==> src/rtl/timebase_pkg.sv <==
// timebase_pkg
// Shared definitions for the timebase timer: the countdown channel state
// encoding and the default values of the block parameters.
package timebase_pkg;

    typedef enum logic {
        IDLE = 1'b0,
        RUN  = 1'b1
    } chan_state_t;

    localparam int DEF_CLK_PER_TICK = 50;
    localparam int DEF_CNT_W        = 32;
    localparam int DEF_N_CH         = 4;
    localparam int DEF_TMO_W        = 24;

endpackage

==> src/rtl/timebase_timer_if.sv <==
// timebase_timer_if
// Bundles the control and status signals of the timebase timer.
//   en, clr            timebase enable and synchronous clear
//   tick, time_count   tick pulse and free-running tick counter
//   start, stop        per-channel arm/re-arm and cancel strobes
//   timeout            per-channel duration in ticks, channel i in [i*TMO_W +: TMO_W]
//   busy, expired      per-channel counting flag and completion pulse
// master: the controlling side; slave: the timer itself.
interface timebase_timer_if #(
    parameter int CNT_W = 32,
    parameter int N_CH  = 4,
    parameter int TMO_W = 24
);

    logic                  en;
    logic                  clr;
    logic                  tick;
    logic [CNT_W-1:0]      time_count;
    logic [N_CH-1:0]       start;
    logic [N_CH-1:0]       stop;
    logic [N_CH*TMO_W-1:0] timeout;
    logic [N_CH-1:0]       busy;
    logic [N_CH-1:0]       expired;

    modport master (
        output en, clr, start, stop, timeout,
        input  tick, time_count, busy, expired
    );

    modport slave (
        input  en, clr, start, stop, timeout,
        output tick, time_count, busy, expired
    );

endinterface

==> src/rtl/timer_channel.sv <==
// timer_channel
// One countdown channel: a remaining-ticks counter plus an IDLE/RUN FSM.
//   clk, rst   clock and asynchronous active-high reset
//   tick       timebase tick, already qualified by the timebase enable
//   start      arm/re-arm strobe, samples timeout
//   stop       cancel strobe, wins over start and over the final tick
//   timeout    duration in ticks
//   busy       high while in RUN
//   expired    one-cycle pulse the cycle after the count completes
module timer_channel
    import timebase_pkg::*;
#(
    parameter int TMO_W = DEF_TMO_W
) (
    input  logic             clk,
    input  logic             rst,
    input  logic             tick,
    input  logic             start,
    input  logic             stop,
    input  logic [TMO_W-1:0] timeout,
    output logic             busy,
    output logic             expired
);

    chan_state_t      state_q, state_d;
    logic [TMO_W-1:0] rem_q, rem_d;
    logic             exp_q, exp_d;

    always_ff @(posedge clk or posedge rst) begin
        if (rst) begin
            state_q <= IDLE;
            rem_q   <= '0;
            exp_q   <= 1'b0;
        end else begin
            state_q <= state_d;
            rem_q   <= rem_d;
            exp_q   <= exp_d;
        end
    end

    // Priority: stop, then start, then the tick countdown. A start that
    // coincides with a tick loads the full timeout and swallows that tick.
    always_comb begin
        state_d = state_q;
        rem_d   = rem_q;
        exp_d   = 1'b0;
        if (stop) begin
            state_d = IDLE;
            rem_d   = '0;
        end else if (start) begin
            if (timeout == '0) begin
                state_d = IDLE;
                rem_d   = '0;
                exp_d   = 1'b1;
            end else begin
                state_d = RUN;
                rem_d   = timeout;
            end
        end else begin
            case (state_q)
                RUN: begin
                    if (tick) begin
                        if (rem_q == TMO_W'(1)) begin
                            state_d = IDLE;
                            rem_d   = '0;
                            exp_d   = 1'b1;
                        end else begin
                            rem_d = rem_q - TMO_W'(1);
                        end
                    end
                end
                default: begin
                    state_d = IDLE;
                end
            endcase
        end
    end

    assign busy    = (state_q == RUN);
    assign expired = exp_q;

endmodule

==> src/rtl/timebase_timer.sv <==
// timebase_timer
// Prescaler producing a tick every CLK_PER_TICK enabled cycles, a wrapping
// tick counter, and N_CH independent countdown channels driven by the tick.
//   clk   single clock, rising edge
//   rst   asynchronous active-high reset
//   bus   timebase_timer_if slave: en, clr, tick, time_count, start, stop,
//         timeout, busy, expired
// CLK_PER_TICK must be 2 or more.
module timebase_timer
    import timebase_pkg::*;
#(
    parameter int CLK_PER_TICK = DEF_CLK_PER_TICK,
    parameter int CNT_W        = DEF_CNT_W,
    parameter int N_CH         = DEF_N_CH,
    parameter int TMO_W        = DEF_TMO_W
) (
    input  logic clk,
    input  logic rst,
    timebase_timer_if.slave bus
);

    localparam int          PW   = $clog2(CLK_PER_TICK);
    localparam logic [PW-1:0] LAST = PW'(CLK_PER_TICK - 1);

    logic [PW-1:0]    presc_q;
    logic             tick_q;
    logic [CNT_W-1:0] count_q;
    logic             tick_en;
    logic [N_CH-1:0]  busy_w;
    logic [N_CH-1:0]  exp_w;

    // tick_q is only cleared on an enabled cycle, so a tick raised just
    // before en drops is held (and hidden) until en returns. That way
    // every tick counted in time_count is also seen once by the channels.
    always_ff @(posedge clk or posedge rst) begin
        if (rst) begin
            presc_q <= '0;
            tick_q  <= 1'b0;
            count_q <= '0;
        end else if (bus.clr) begin
            presc_q <= '0;
            tick_q  <= 1'b0;
            count_q <= '0;
        end else if (bus.en) begin
            if (presc_q == LAST) begin
                presc_q <= '0;
                tick_q  <= 1'b1;
                count_q <= count_q + CNT_W'(1);
            end else begin
                presc_q <= presc_q + PW'(1);
                tick_q  <= 1'b0;
            end
        end
    end

    assign tick_en        = tick_q & bus.en;
    assign bus.tick       = tick_en;
    assign bus.time_count = count_q;

    for (genvar i = 0; i < N_CH; i++) begin : g_ch
        timer_channel #(
            .TMO_W(TMO_W)
        ) u_ch (
            .clk    (clk),
            .rst    (rst),
            .tick   (tick_en),
            .start  (bus.start[i]),
            .stop   (bus.stop[i]),
            .timeout(bus.timeout[i*TMO_W +: TMO_W]),
            .busy   (busy_w[i]),
            .expired(exp_w[i])
        );
    end

    assign bus.busy    = busy_w;
    assign bus.expired = exp_w;

endmodule
==> src/flat_wrapper.sv <==
// flat-port wrapper written by rule: the top's interface ports become plain ports
module timebase_timer_flat import timebase_pkg::*;
#(
    parameter int CLK_PER_TICK = DEF_CLK_PER_TICK,
    parameter int CNT_W        = DEF_CNT_W,
    parameter int N_CH         = DEF_N_CH,
    parameter int TMO_W        = DEF_TMO_W
)
  (clk, rst, bus_en, bus_clr, bus_start, bus_stop, bus_timeout, bus_tick, bus_time_count, bus_busy, bus_expired);
  timebase_timer_if #(.CNT_W(CNT_W), .N_CH(N_CH), .TMO_W(TMO_W)) bus_i ();
  input  logic clk;
  input  logic rst;
  input wire logic [$bits(bus_i.en)-1:0] bus_en;
  input wire logic [$bits(bus_i.clr)-1:0] bus_clr;
  input wire logic [$bits(bus_i.start)-1:0] bus_start;
  input wire logic [$bits(bus_i.stop)-1:0] bus_stop;
  input wire logic [$bits(bus_i.timeout)-1:0] bus_timeout;
  output wire logic [$bits(bus_i.tick)-1:0] bus_tick;
  output wire logic [$bits(bus_i.time_count)-1:0] bus_time_count;
  output wire logic [$bits(bus_i.busy)-1:0] bus_busy;
  output wire logic [$bits(bus_i.expired)-1:0] bus_expired;
  assign bus_i.en = bus_en;
  assign bus_i.clr = bus_clr;
  assign bus_i.start = bus_start;
  assign bus_i.stop = bus_stop;
  assign bus_i.timeout = bus_timeout;
  assign bus_tick = bus_i.tick;
  assign bus_time_count = bus_i.time_count;
  assign bus_busy = bus_i.busy;
  assign bus_expired = bus_i.expired;
  timebase_timer #(.CLK_PER_TICK(CLK_PER_TICK), .CNT_W(CNT_W), .N_CH(N_CH), .TMO_W(TMO_W)) u_core (.clk(clk), .rst(rst), .bus(bus_i));
endmodule
==> config.mk <==
export PLATFORM = asap7
export DESIGN_NAME = timebase_timer_flat
export DESIGN_NICKNAME = d
export VERILOG_FILES = /design/src/rtl/timebase_pkg.sv /design/src/rtl/timebase_timer_if.sv /design/src/rtl/timer_channel.sv /design/src/rtl/timebase_timer.sv /design/src/flat_wrapper.sv
export SDC_FILE = /design/constraint.sdc
export NUM_CORES = 1
export LEC_CHECK = 0
export BUFFER_PORTS_ARGS = -buffer_cell BUFx2_ASAP7_75t_R
export CORE_ASPECT_RATIO = 0.9
export CORE_MARGIN = 1
export CORE_UTILIZATION = 59
export CORNER = WC
export DETAILED_ROUTE_END_ITERATION = 16
export GPL_TIMING_DRIVEN = 0
export PLACE_DENSITY_LB_ADDON = 0.3
export SLEW_MARGIN = 0
export SYNTH_ARGS = -nofsm -noshare
export SYNTH_HDL_FRONTEND = slang
export SYNTH_HIERARCHICAL = 1
export SYNTH_MINIMUM_KEEP_SIZE = 0
export SYNTH_SLANG_ARGS = --single-unit
==> constraint.sdc <==
# times in ps, capacitances in fF
create_clock -name clk -period 590 [get_ports clk]
set_input_delay 88.5 -clock clk [delete_from_list [all_inputs] [get_ports clk]]
set_output_delay 88.5 -clock clk [all_outputs]
set_load 0.5 [all_outputs]
**Word level (Yosys, flattened, before mapping)**

Index checks and enable logic that the tools add are counted.

- Latch bits: 0
- Output and inout bits: 41
- ROM bits: 0
- Input bits: 108
- Memory bits (writable): 0
- Logic and storage cells: 127
- Flip-flop bits (word level): 143
- Memories: 0

- Shift operators: 0
- Multiplexer cells: 81
- Div/mod/pow operators: 0
- Reduce and logical (&&, ||, !) cells: 19
- $lt $le $gt $ge: 0
- Bitwise operators: 1
- Equal/unequal tests: 5
- $mul: 0
- Add/sub/neg operators: 6

Operators with widths:

| kind | number |
|---|---|
| 24-bit 2-to-1 mux | 24 |
| 24-bit by 1-bit == test with 1-bit output, second input constant | 4 |
| 24-bit logical NOT | 4 |
| 32-bit 2-to-1 mux | 3 |
| 24-bit by 1-bit subtractor with 24-bit output, second input constant | 4 |
| 1-bit 2-to-1 mux | 51 |
| 32-bit by 1-bit adder with 32-bit output, second input constant | 1 |
| 3-bit nonzero test | 8 |
| 6-bit 2-to-1 mux | 3 |
| 2-bit AND reduction | 5 |
| 6-bit by 1-bit adder with 6-bit output, second input constant | 1 |
| 6-bit == test, second input constant | 1 |
| 2-bit nonzero test | 2 |
| 1-bit AND | 1 |

**Longest topological paths before layout**

Gate-level depths: netlist of run 1.

- Word-level depth: 6
- Mapped depth: 8
- Gate-level depth less buffers: 7

**By module**

The synthesis of run 1 kept the hierarchy.

Modules (own cells, without submodules):

| module | area an instance (um2) | cells each | instances | seq. area each (um2) |
|---|---|---|---|---|
| timer_channel at u_core.g_ch[0].u_ch ... | 27.279 | 201 | 3 | 9.856 |
| timebase_timer | 33.680 | 246 | 1 | 14.784 |
| timer_channel at u_core.g_ch[3].u_ch | 27.235 | 202 | 1 | 9.856 |

**Least setup slack after synthesis of run 1**

Ideal clock, no wire load.

- Kind: reg-to-reg
- Start point: register u_core.count_q[0], in the netlist u_core/bus.time_count[0]
- End point: register u_core.count_q[21], in the netlist u_core/bus.time_count[21]
- Data required time: 557.0 ps
- Path buffers: 3
- Cell stages (with the launch flop): 9
- Data arrival time: 486.0 ps
- Path slack: 71.0 ps
- Path through: DFFASRHQNx1 -> OR4x2 -> OR5x1 -> BUFx3 -> OR4x1 -> BUFx6f -> OAI21x1 -> OA211x2 -> BUFx3

- Word-level cells in the longest chain between the ends: 4

RTL lines:

| item | line | RTL |
|---|---|---|
| start: declaration | timebase_timer.sv:27 | `logic [CNT_W-1:0] count_q;` |
| start signal: assignment | timebase_timer.sv:48 | `count_q <= count_q + CNT_W'(1);` |
| 32-bit by 1-bit adder with 32-bit output | timebase_timer.sv:48 |  |
| 32-bit 2-to-1 mux | timebase_timer.sv:45 | `if (presc_q == LAST) begin` |
| 32-bit 2-to-1 mux | timebase_timer.sv:44 | `end else if (bus.en) begin` |
| 32-bit 2-to-1 mux | timebase_timer.sv:40 | `end else if (bus.clr) begin` |

No other way between the ends. The select of a mux whose other input is x is not followed.
A chain may end at the register's enable or synchronous reset.

**Worst setup path after layout of run 1**

- Start point: register u_core.tick_q
- End point: register u_core.g_ch[3].u_ch.rem_q[23]

- Word-level cells in the longest chain between the ends: 3

RTL lines:

| item | line | RTL |
|---|---|---|
| start: declaration | timebase_timer.sv:26 | `logic tick_q;` |
| start signal: assignment | timebase_timer.sv:38 | `tick_q <= 1'b0;` |
| start signal: assignment | timebase_timer.sv:42 | `tick_q <= 1'b0;` |
| start signal: assignment | timebase_timer.sv:47 | `tick_q <= 1'b1;` |
| 1-bit AND | timebase_timer.sv:56 | `assign tick_en = tick_q & bus.en;` |
| 3-bit nonzero test (no line) | n/a |  |
| 2-bit AND reduction (no line) | n/a |  |
| end signal: assignment | timer_channel.sv:36 | `rem_q <= rem_d;` |
| end: declaration | timer_channel.sv:26 | `logic [TMO_W-1:0] rem_q, rem_d;` |

No other way between the ends.

==> flow_summary.ini, run 1 <==
[status]
run_status = completed

[clock_tree]
cts_sinks = 143
cts.reportedPaths.clkPinSlew_ps = 26
tritoncts.num_buffers = 17
tritoncts = built
clock_latency_ps = 127
cts.path.max_buffers = 2
ctsHtreeMaxLevel = 4
post_cts.resized_instances = 0
cts_setup_buffers = 0
ctsRootBufferMaster = BUFx4_ASAP7_75t_R

[detailed_routing]
wl_m3_um = 1650
detailedRoute.firstPassIterationCount = 4
post_drt_via_cell_ratio = 8.06
m2_wire_length_um = 1190
detail_route.wl_per_cell_um = 2.31
detail_route.iter0.violations = 400
detail_route.wirelength_um = 3460
route.antenna.remaining_nets = 0
wire_length_on_m4_um = 518
num_vias = 12091
drcViolationCount = 0

[global_route]
grt_pass1_wl_um = 5460
grt_start_max_net_pins = 21
vias_in_the_first_global_route = 10929
global_route.overflow_total = 0
global_route_usage_over_all_layers = 0.134

[placement]
finalWeightedCongestion = 0.591
placement.io_buffers = 143
placedCellCount = 1446
hpwlAfterDp_um = 2560
placement.setup.worst_slack_ps = 1.75

[layout]
nets = 1487
area_growth_pct = 20.0
finalCoreUtilization = 0.718
drive_above_1_share = 0.320
fillerInstances = 1247
instances_no_fill = 1500
num_antenna_cells = 0
area.sequential_um2 = 54.2
multi_input_comb_area_um2 = 78.0

[synthesis]
post_synth_inst_count = 1051
syn_avg_cell_area_um2 = 0.136
postSynth.topFlopCell = DFFASRHQNx1_ASAP7_75t_R
synth-seq-cells = 143
ys.warnings.count = 37
synthDistinctLibCells = 39
synth-seq-area-share = 0.380
synthArstFlopShare = 1.00
post_synth_instance_area_um2 = 143

[floorplan]
floorplan.core_area_um2 = 239
floorplan.initialDensity = 0.598
die_h_um = 16.8
die_area_um2 = 308
floorplan.rows = 54
top_level_ports = 149
die-width_um = 18.4

[setup_path]
worstPathArrival_ps = 652
worst-path-max-fanout = 20
timing.critical_path.to_type = register
worst_r2r_endpoint = u_core/g_ch[3].u_ch/rem_q[23]$_DFFE_PP0P_
worst_setup_path_start_kind = register
r2r-start = u_core/tick_q$_DFFE_PP0P_
r2r_setup_slack_ps = 30
depth_of_the_most_critical_reg_to_reg_path = 7
worst_ep_required_time_ps = 682
critPathKind = reg2reg

[min_path]
timing.hold.worst.start = bus_stop[3]
worstHoldPathCells = 3
hold_path.class = in2reg
min_delay_worst_endpoint = u_core/g_ch[3].u_ch/busy$_DFF_PP0_

[timing]
final-setup-viol-count = 0
final_max_slew_viol_count = 0
report.final.hold_viol_count = 0
tightest_slew_ps = 270
slew_headroom = 0.157
layout_worst_path_cycle_share = 0.949
post-route-min-period_ps = 560
clock-skew-final_ps = 9.62
final.setup.tns_ps = 0
rsz0062_at_grt = false
finalWorstSetupSlack_ps = 30.1
maxClockFrequency_mhz = 1790

[power]
totalPowerFinal_w = 0.000527
cellLeakagePower_nw = 1780
power.density_mw_per_mm2 = 3080
maximum_vdd_drop_mv = 3.07

[run]
maxCapViolations = 0
cell usage in the layout (no fill, tap or decap), drive strengths merged, types with 19 or more instances in the layout:
master,netlist,routed
AO21,113,113
INV,84,94
AO32,22,22
DFFASRHQN,143,143
OA21,39,39
OAI21,21,21
AOI21,50,50
OR5,24,24
XNOR2,21,21
NOR2,31,31
OR4,33,33
AND4,65,65
AOI211,20,20
OAI22,26,26
TIEHI,5,143
AND5,19,19
AND2,56,56
AND3,85,85
BUF,81,270
OR3,49,49
state kept, by name (all words and copies together), names as in the netlist:
signal	flops
u_core/g_ch.u_ch/expired	4
u_core/bus.time_count	32
u_core/tick_q	1
u_core/presc_q	6
u_core/g_ch.u_ch/rem_q	96
u_core/g_ch.u_ch/busy	4
layer usage:
metal / GRT usage / share of wire / up-vias
M4: 0.0399 / 0.15 / 104
M6: 0 / 0 / 0
M1: - / - / 4402
M7: 0 / 0 / -
M5: 0.0302 / 0.029 / 0
M3: 0.261 / 0.48 / 1135
M2: 0.329 / 0.34 / 6450
cell usage after synthesis (all sizes together) (21+ instances only):
cell type,n,area share
OR5,24,0.020
DFFASRHQN,143,0.38
AND4,65,0.047
AND2,56,0.034
AND3,85,0.052
OR4,33,0.024
AO32,22,0.018
BUF,81,0.047
OA21,39,0.028
XNOR2,21,0.024
OR3,49,0.030
INV,84,0.026
OAI22,26,0.027
OAI21,21,0.017
AOI21,50,0.041
NOR2,31,0.019
AO21,113,0.069
critical path: stages, from the launching register on:
cell	delay, ps
DFFASRHQNx1_ASAP7_75t_R	103
NOR2x1_ASAP7_75t_R	126
INVx1_ASAP7_75t_R	50
OA21x2_ASAP7_75t_R	58
NOR2x1_ASAP7_75t_R	40
BUFx2_ASAP7_75t_R	65
AND3x1_ASAP7_75t_R	46
OR3x1_ASAP7_75t_R	26
where the power goes:
| group | switching, W | internal [W] | total, W | leakage, nW |
|---|---|---|---|---|
| Sequential | 0.0000130 | 0.000152 | 0.000165 | 276 |
| Combinational | 0.0000773 | 0.0000664 | 0.000145 | 1400 |
| Clock | 0.000106 | 0.000111 | 0.000217 | 99.4 |
| Total | 0.000196 | 0.000329 | 0.000527 | 1780 |
stage by stage:
step,cell area (um^2),hold WS (ps)
3_5_place_dp,164,85.6
4_1_cts,171,11.2
5_1_grt,171,10.5
6_report,171,16.7
2_1_floorplan,149,78.6
3_3_place_gp,162,85.2
area by class of cell:
cell class	count	share of cell area
clock inverter	14	0.0139
clock buffer	18	0.0207
buffer	81	0.0388
tie	143	0.0365
inverter	84	0.0219
tap	108	0.0184
multi-input combinational	738	0.455
sequential	143	0.316
timing repair buffer	171	0.0780
worst max-delay path by stage:
| stage | startpoint | depth (start not counted) | to |
|---|---|---|---|
| floorplan | u_core/bus.time_count[0]$_DFFE_PP0P_ | 8 | u_core/bus.time_count[21]$_DFFE_PP0P_ |
| global placement | bus_en | 9 | u_core/g_ch[3].u_ch/rem_q[5]$_DFFE_PP0P_ |
| detailed placement | bus_en | 9 | u_core/g_ch[3].u_ch/rem_q[23]$_DFFE_PP0P_ |
| CTS | u_core/bus.time_count[0]$_DFFE_PP0P_ | 8 | u_core/bus.time_count[21]$_DFFE_PP0P_ |
| global route | u_core/tick_q$_DFFE_PP0P_ | 7 | u_core/g_ch[3].u_ch/rem_q[23]$_DFFE_PP0P_ |
| finish | u_core/tick_q$_DFFE_PP0P_ | 7 | u_core/g_ch[3].u_ch/rem_q[23]$_DFFE_PP0P_ |
cells by family after synthesis:
group                     count (synthesis)  synth area share
AOI/OAI and AO/OA                       315             0.248
DFF                                     143             0.380
and+or+nand+nor                         401             0.273
buffers and inverters                   165            0.0723
other                                     5           0.00153
xor gates and xnor gates                 22            0.0248
what timing repair did:
item                                    4_1_cts  5_1_grt
hold buffers                                 22        0
hold endpoints to repair                     52        0
endpoints found under the setup margin        0        0
(Power assumes the default switching activity.)
==> run 2, diff against run 1 <==
==> constraint.sdc (replaced) <==
# times in ps, capacitances in fF
create_clock -name clk -period 590 [get_ports clk]
set_input_delay 118 -clock clk [delete_from_list [all_inputs] [get_ports clk]]
set_output_delay 118 -clock clk [all_outputs]
set_load 0.5 [all_outputs]
==> run 2 against run 1 <==
  * Clock skew about the same
  * Total power down 0.49%
  * Die area unchanged
  * First-iteration DRC count up 6.3%
  * Combinational power about the same
  * Largest cell class unchanged
  * Worst hold slack better by 4.8 ps
  * Sequential power about the same
  * Clock-buffer cell count unchanged
  * Critical path depth down 5
  * Register-to-register slack better by 4 ps
  * Core utilization down 0.67 points
==> flow_summary.ini, run 2 (same netlist as run 1, synthesis figures left out) <==
[floorplan]
die_h_um = 16.8
floorplan.core_area_um2 = 239
top_level_ports = 149
die_area_um2 = 308
floorplan.rows = 54
die-width_um = 18.4
floorplan.initialDensity = 0.598

[detailed_routing]
route.antenna.remaining_nets = 0
detail_route.wl_per_cell_um = 2.32
detailedRoute.firstPassIterationCount = 6
detail_route.iter0.violations = 425
drcViolationCount = 0
post_drt_via_cell_ratio = 8.18
detail_route.wirelength_um = 3430
num_vias = 12086

[layout]
top_register = u_core/g_ch.u_ch/rem_q
nets = 1465
num_antenna_cells = 0
instances_no_fill = 1478
layout_commonest_cell = BUFx2_ASAP7_75t_R
area_growth_pct = 18.9
drive_above_1_share = 0.309
finalCoreUtilization = 0.711
layout_common_cells = 205 x BUFx2_ASAP7_75t_R, 143 x DFFASRHQNx1_ASAP7_75t_R, 143 x TIEHIx1_ASAP7_75t_R
number_of_flip_flops_under_the_largest_register_name = 96

[power]
power.density_mw_per_mm2 = 3090
cellLeakagePower_nw = 1760
maximum_vdd_drop_mv = 3.06

[placement]
placement.io_buffers = 143
finalWeightedCongestion = 0.591
placedCellCount = 1446
hpwlAfterDp_um = 2560
placement.setup.worst_slack_ps = -27.8

[global_route]
vias_in_the_first_global_route = 10834
grt_start_max_net_pins = 21
global_route_usage_over_all_layers = 0.133
grt_pass1_wl_um = 5420
global_route.overflow_total = 0

[timing]
slew_headroom = 0.155
final-setup-viol-count = 0
finalWorstSetupSlack_ps = 32.7
maxClockFrequency_mhz = 1790
report.final.hold_viol_count = 0
layout_worst_path_cycle_share = 0.945
final_max_slew_viol_count = 0
clock-skew-final_ps = 9.59
tightest_slew_ps = 271
rsz0062_at_grt = false
post-route-min-period_ps = 557

[clock_tree]
cts.path.max_buffers = 2
clock_latency_ps = 127
ctsHtreeMaxLevel = 4
tritoncts = built
post_cts.resized_instances = 0
tritoncts.num_buffers = 17
cts.reportedPaths.clkPinSlew_ps = 26
postCtsHoldBufs = 0
cts_sinks = 143
cts_setup_buffers = 0
ctsRootBufferMaster = BUFx4_ASAP7_75t_R

[setup_path]
worstPathArrival_ps = 439
worst_ep_required_time_ps = 472
worst_setup_path_start_kind = register
critPathKind = reg2out
timing.critical_path.to_type = primary output
worst-path-max-fanout = 20

[status]
run_status = completed

[run]
maxCapViolations = 0

[min_path]
hold_path.class = in2async
[run 2: changes by cell type in the layout (fill, tap and decap cells not counted)]
| cell | change |
|---|---|
| BUFx2_ASAP7_75t_R | -22 |
[run 2: area by class of cell]
class,count,area [um^2]
timing repair buffer,149,11.8
inverter,84,3.75
fill,1263,68.9
clock buffer,18,3.54
buffer,81,6.65
sequential,143,54.2
tap,108,3.15
multi-input combinational,738,78.0
tie,143,6.25
clock inverter,14,2.38
[run 2: routing by layer]
layer  vias up  routed length [um]  track usage
M2        6455                1180        0.328
M6           0                   0            0
M7           -                   0            0
M3        1161                1630        0.259
M1        4358                   -            -
M4         112                 528       0.0398
M5           0                  99       0.0290
[run 2: worst max-delay path, stage by stage, from the launching register on]
cell and delay [ps]:
DFFASRHQNx1_ASAP7_75t_R 103, NOR2x1_ASAP7_75t_R 127, BUFx2_ASAP7_75t_R 71
[run 2: final timing paths]
| kind | start | endpoint | slack (ps) | cells past startpoint |
|---|---|---|---|---|
| min reg2reg | u_core/g_ch[3].u_ch/rem_q[22]$_DFFE_PP0P_ | u_core/g_ch[3].u_ch/rem_q[22]$_DFFE_PP0P_ | 85 | 1 |
| max in group asynchronous | rst | u_core/bus.time_count[11]$_DFFE_PP0P_ | 436 | 4 |
| max reg2reg | u_core/tick_q$_DFFE_PP0P_ | u_core/g_ch[3].u_ch/rem_q[5]$_DFFE_PP0P_ | 34 | 7 |
| min | rst | u_core/g_ch[3].u_ch/rem_q[18]$_DFFE_PP0P_ | 21 | 2 |
| min in group clk | bus_stop[3] | u_core/g_ch[3].u_ch/busy$_DFF_PP0_ | 23 | 2 |
| max | u_core/tick_q$_DFFE_PP0P_ | bus_tick | 33 | 2 |
[run 2: metrics by stage]
step	setup TNS (ps)	hold slack, ps	cell area (um^2)	power (W)
after floorplan	0	78.6	149	0.000278
after global placement	-88.0	85.2	162	0.000305
after detailed placement	-139	85.6	164	0.000309
after CTS	0	18.4	170	0.000524
after global routing	0	15.2	170	0.000541
final	0	21.5	170	0.000525
[run 2: power by group]
group	switching (W)	internal [W]	total (W)
clock network	0.000105	0.000111	0.000217
registers	0.0000130	0.000152	0.000165
logic	0.0000768	0.0000650	0.000143
total	0.000195	0.000328	0.000525
==> run 3, diff against run 2 <==
--- a/config.mk
+++ b/config.mk
@@ -14,5 +14,4 @@
 export GPL_TIMING_DRIVEN = 0
 export PLACE_DENSITY_LB_ADDON = 0.3
-export SLEW_MARGIN = 0
 export SYNTH_ARGS = -nofsm -noshare
 export SYNTH_HDL_FRONTEND = slang
==> constraint.sdc (replaced) <==
# times in ps, capacitances in fF
create_clock -name clk -period 590 [get_ports clk]
set_input_delay 29.5 -clock clk [delete_from_list [all_inputs] [get_ports clk]]
set_output_delay 29.5 -clock clk [all_outputs]
set_load 0.5 [all_outputs]
==> run 3 against run 2 <==
  * Routed wire length rose by 11%
  * Global-route usage increased by 1.6 points
  * Combinational power is 17% higher
  * Critical endpoint is now u_core/g_ch[3].u_ch/rem_q[23]$_DFFE_PP0P_
  * Largest cell class unchanged
  * Via count increased by 11%
  * Worst hold slack worse by 15 ps
  * Die area did not move
  * First-iteration DRC count rose by 14%
  * Non-clock buffer count increased by 230
==> flow_summary.ini, run 3 (same netlist as run 1, synthesis figures left out) <==
[floorplan]
die_area_um2 = 308
floorplan.rows = 54
die_h_um = 16.8
floorplan.initialDensity = 0.598
floorplan.core_area_um2 = 239
top_level_ports = 149
die-width_um = 18.4

[placement]
finalWeightedCongestion = 0.591
hpwlAfterDp_um = 2560
placement.cell_area_um2 = 164
placement.io_buffers = 143
placement.setup.worst_slack_ps = 50.2

[clock_tree]
cts_setup_buffers = 0
ctsRootBufferMaster = BUFx4_ASAP7_75t_R
cts_sinks = 143
cts.path.max_buffers = 2
tritoncts = built
cts.reportedPaths.clkPinSlew_ps = 26
post_cts.resized_instances = 0
postCtsHoldBufs = 230
tritoncts.num_buffers = 17
clock_latency_ps = 127
ctsHtreeMaxLevel = 4

[detailed_routing]
detail_route.wl_per_cell_um = 2.23
detail_route.wirelength_um = 3800
drcViolationCount = 0
post_drt_via_cell_ratio = 7.83
detailedRoute.firstPassIterationCount = 4
detail_route.iter0.violations = 486
wl_m3_um = 1880
num_vias = 13382
m2_wire_length_um = 1170
wire_length_on_m4_um = 633
route.antenna.remaining_nets = 0

[timing]
final_max_slew_viol_count = 0
maxClockFrequency_mhz = 1750
report.final.hold_viol_count = 0
clock-skew-final_ps = 9.31
slew_headroom = 0.130
post-route-min-period_ps = 571
tightest_slew_ps = 278
final.setup.tns_ps = 0
final-setup-viol-count = 0
rsz0062_at_grt = false
layout_worst_path_cycle_share = 0.967
finalWorstSetupSlack_ps = 19.3

[global_route]
grt_pass1_wl_um = 6090
grt_start_max_net_pins = 21
global_route.overflow_total = 0
global_route_usage_over_all_layers = 0.149
vias_in_the_first_global_route = 12347

[layout]
layout_commonest_cell = BUFx2_ASAP7_75t_R
nets = 1695
drive_above_1_share = 0.409
fillerInstances = 1115
multi_input_comb_area_um2 = 78.0
number_of_flip_flops_under_the_largest_register_name = 96
top_register = u_core/g_ch.u_ch/rem_q
layout_common_cells = 435 x BUFx2_ASAP7_75t_R, 143 x DFFASRHQNx1_ASAP7_75t_R, 143 x TIEHIx1_ASAP7_75t_R
layout.cell_area.non_filler_um2 = 186
finalCoreUtilization = 0.782
area_growth_pct = 30.6
num_antenna_cells = 0
area.sequential_um2 = 54.2

[min_path]
min_delay_worst_endpoint = u_core/bus.time_count[27]$_DFFE_PP0P_
timing.hold.worst.start = bus_clr
hold_path.class = in2reg
worstHoldPathCells = 5

[setup_path]
worst-path-max-fanout = 20
worstPathArrival_ps = 663
depth_of_the_most_critical_reg_to_reg_path = 7
worst_setup_path_start_kind = register
worst_r2r_endpoint = u_core/g_ch[3].u_ch/rem_q[23]$_DFFE_PP0P_
critPathKind = reg2reg
timing.critical_path.to_type = register
r2r_setup_slack_ps = 19
worst_ep_required_time_ps = 683
r2r-start = u_core/tick_q$_DFFE_PP0P_

[run]
maxCapViolations = 0

[power]
maximum_vdd_drop_mv = 3.10
power.density_mw_per_mm2 = 2950
cellLeakagePower_nw = 1990

[status]
run_status = completed
==> run 3: cell count changes in the layout (fill, tap and decap cells not counted), sizes merged <==
| cell | before | now |
|---|---|---|
| BUF | 248 | 478 |
==> run 3: area by class of cell <==
class | instances | share of cell area
Tap cell | 108 | 0.0169
Clock inverter | 14 | 0.0127
Clock buffer | 18 | 0.0190
Buffer | 81 | 0.0357
Timing Repair Buffer | 379 | 0.153
Sequential cell | 143 | 0.291
Multi-Input combinational cell | 738 | 0.418
Tie cell | 143 | 0.0335
Inverter | 84 | 0.0201
==> run 3: worst max-delay path, stage by stage, from the launching register on <==
cell and delay (ps):
DFFASRHQNx1_ASAP7_75t_R 104, NOR2x1_ASAP7_75t_R 130, INVx1_ASAP7_75t_R 50, OA21x2_ASAP7_75t_R 59, NOR2x1_ASAP7_75t_R 42, BUFx2_ASAP7_75t_R 66
AND3x1_ASAP7_75t_R 46, OR3x1_ASAP7_75t_R 26
==> run 3: how the worst max path moves through the flow <==
stage,startpoint,to,depth (start not counted)
detailed placement,u_core/tick_q$_DFFE_PP0P_,u_core/g_ch[3].u_ch/rem_q[23]$_DFFE_PP0P_,7
floorplan,u_core/bus.time_count[0]$_DFFE_PP0P_,u_core/bus.time_count[21]$_DFFE_PP0P_,8
global route,u_core/tick_q$_DFFE_PP0P_,u_core/g_ch[3].u_ch/rem_q[23]$_DFFE_PP0P_,7
CTS,u_core/bus.time_count[0]$_DFFE_PP0P_,u_core/bus.time_count[21]$_DFFE_PP0P_,8
global placement,u_core/bus.time_count[0]$_DFFE_PP0P_,u_core/bus.time_count[19]$_DFFE_PP0P_,8
finish,u_core/tick_q$_DFFE_PP0P_,u_core/g_ch[3].u_ch/rem_q[23]$_DFFE_PP0P_,7
==> run 3: routing by layer <==
layer,up-vias,share of wire,global-route usage
M3,1411,0.49,0.304
M2,7010,0.31,0.349
M5,0,0.031,0.0365
M7,-,0,0
M1,4818,-,-
M6,0,0,0
M4,143,0.17,0.0413
==> run 3: report_power, final <==
group / internal [W] / total, W / leakage [nW] / switching [W]
Combinational: 0.0000816 / 0.000167 / 1610 / 0.0000842
Clock: 0.000111 / 0.000217 / 99.4 / 0.000106
Sequential: 0.000152 / 0.000165 / 276 / 0.0000132
Total: 0.000345 / 0.000550 / 1990 / 0.000204
==> run 3: per-stage QoR <==
step | total power [W] | hold slack, ps | std cells
3_5_place_dp | 0.000309 | 67.6 | 1446
5_1_grt | 0.000566 | 0.0689 | 1708
6_report | 0.000550 | 6.55 | 1708
3_3_place_gp | 0.000305 | 65.5 | 1440
2_1_floorplan | 0.000278 | 37.2 | 1189
4_1_cts | 0.000546 | 0.811 | 1708
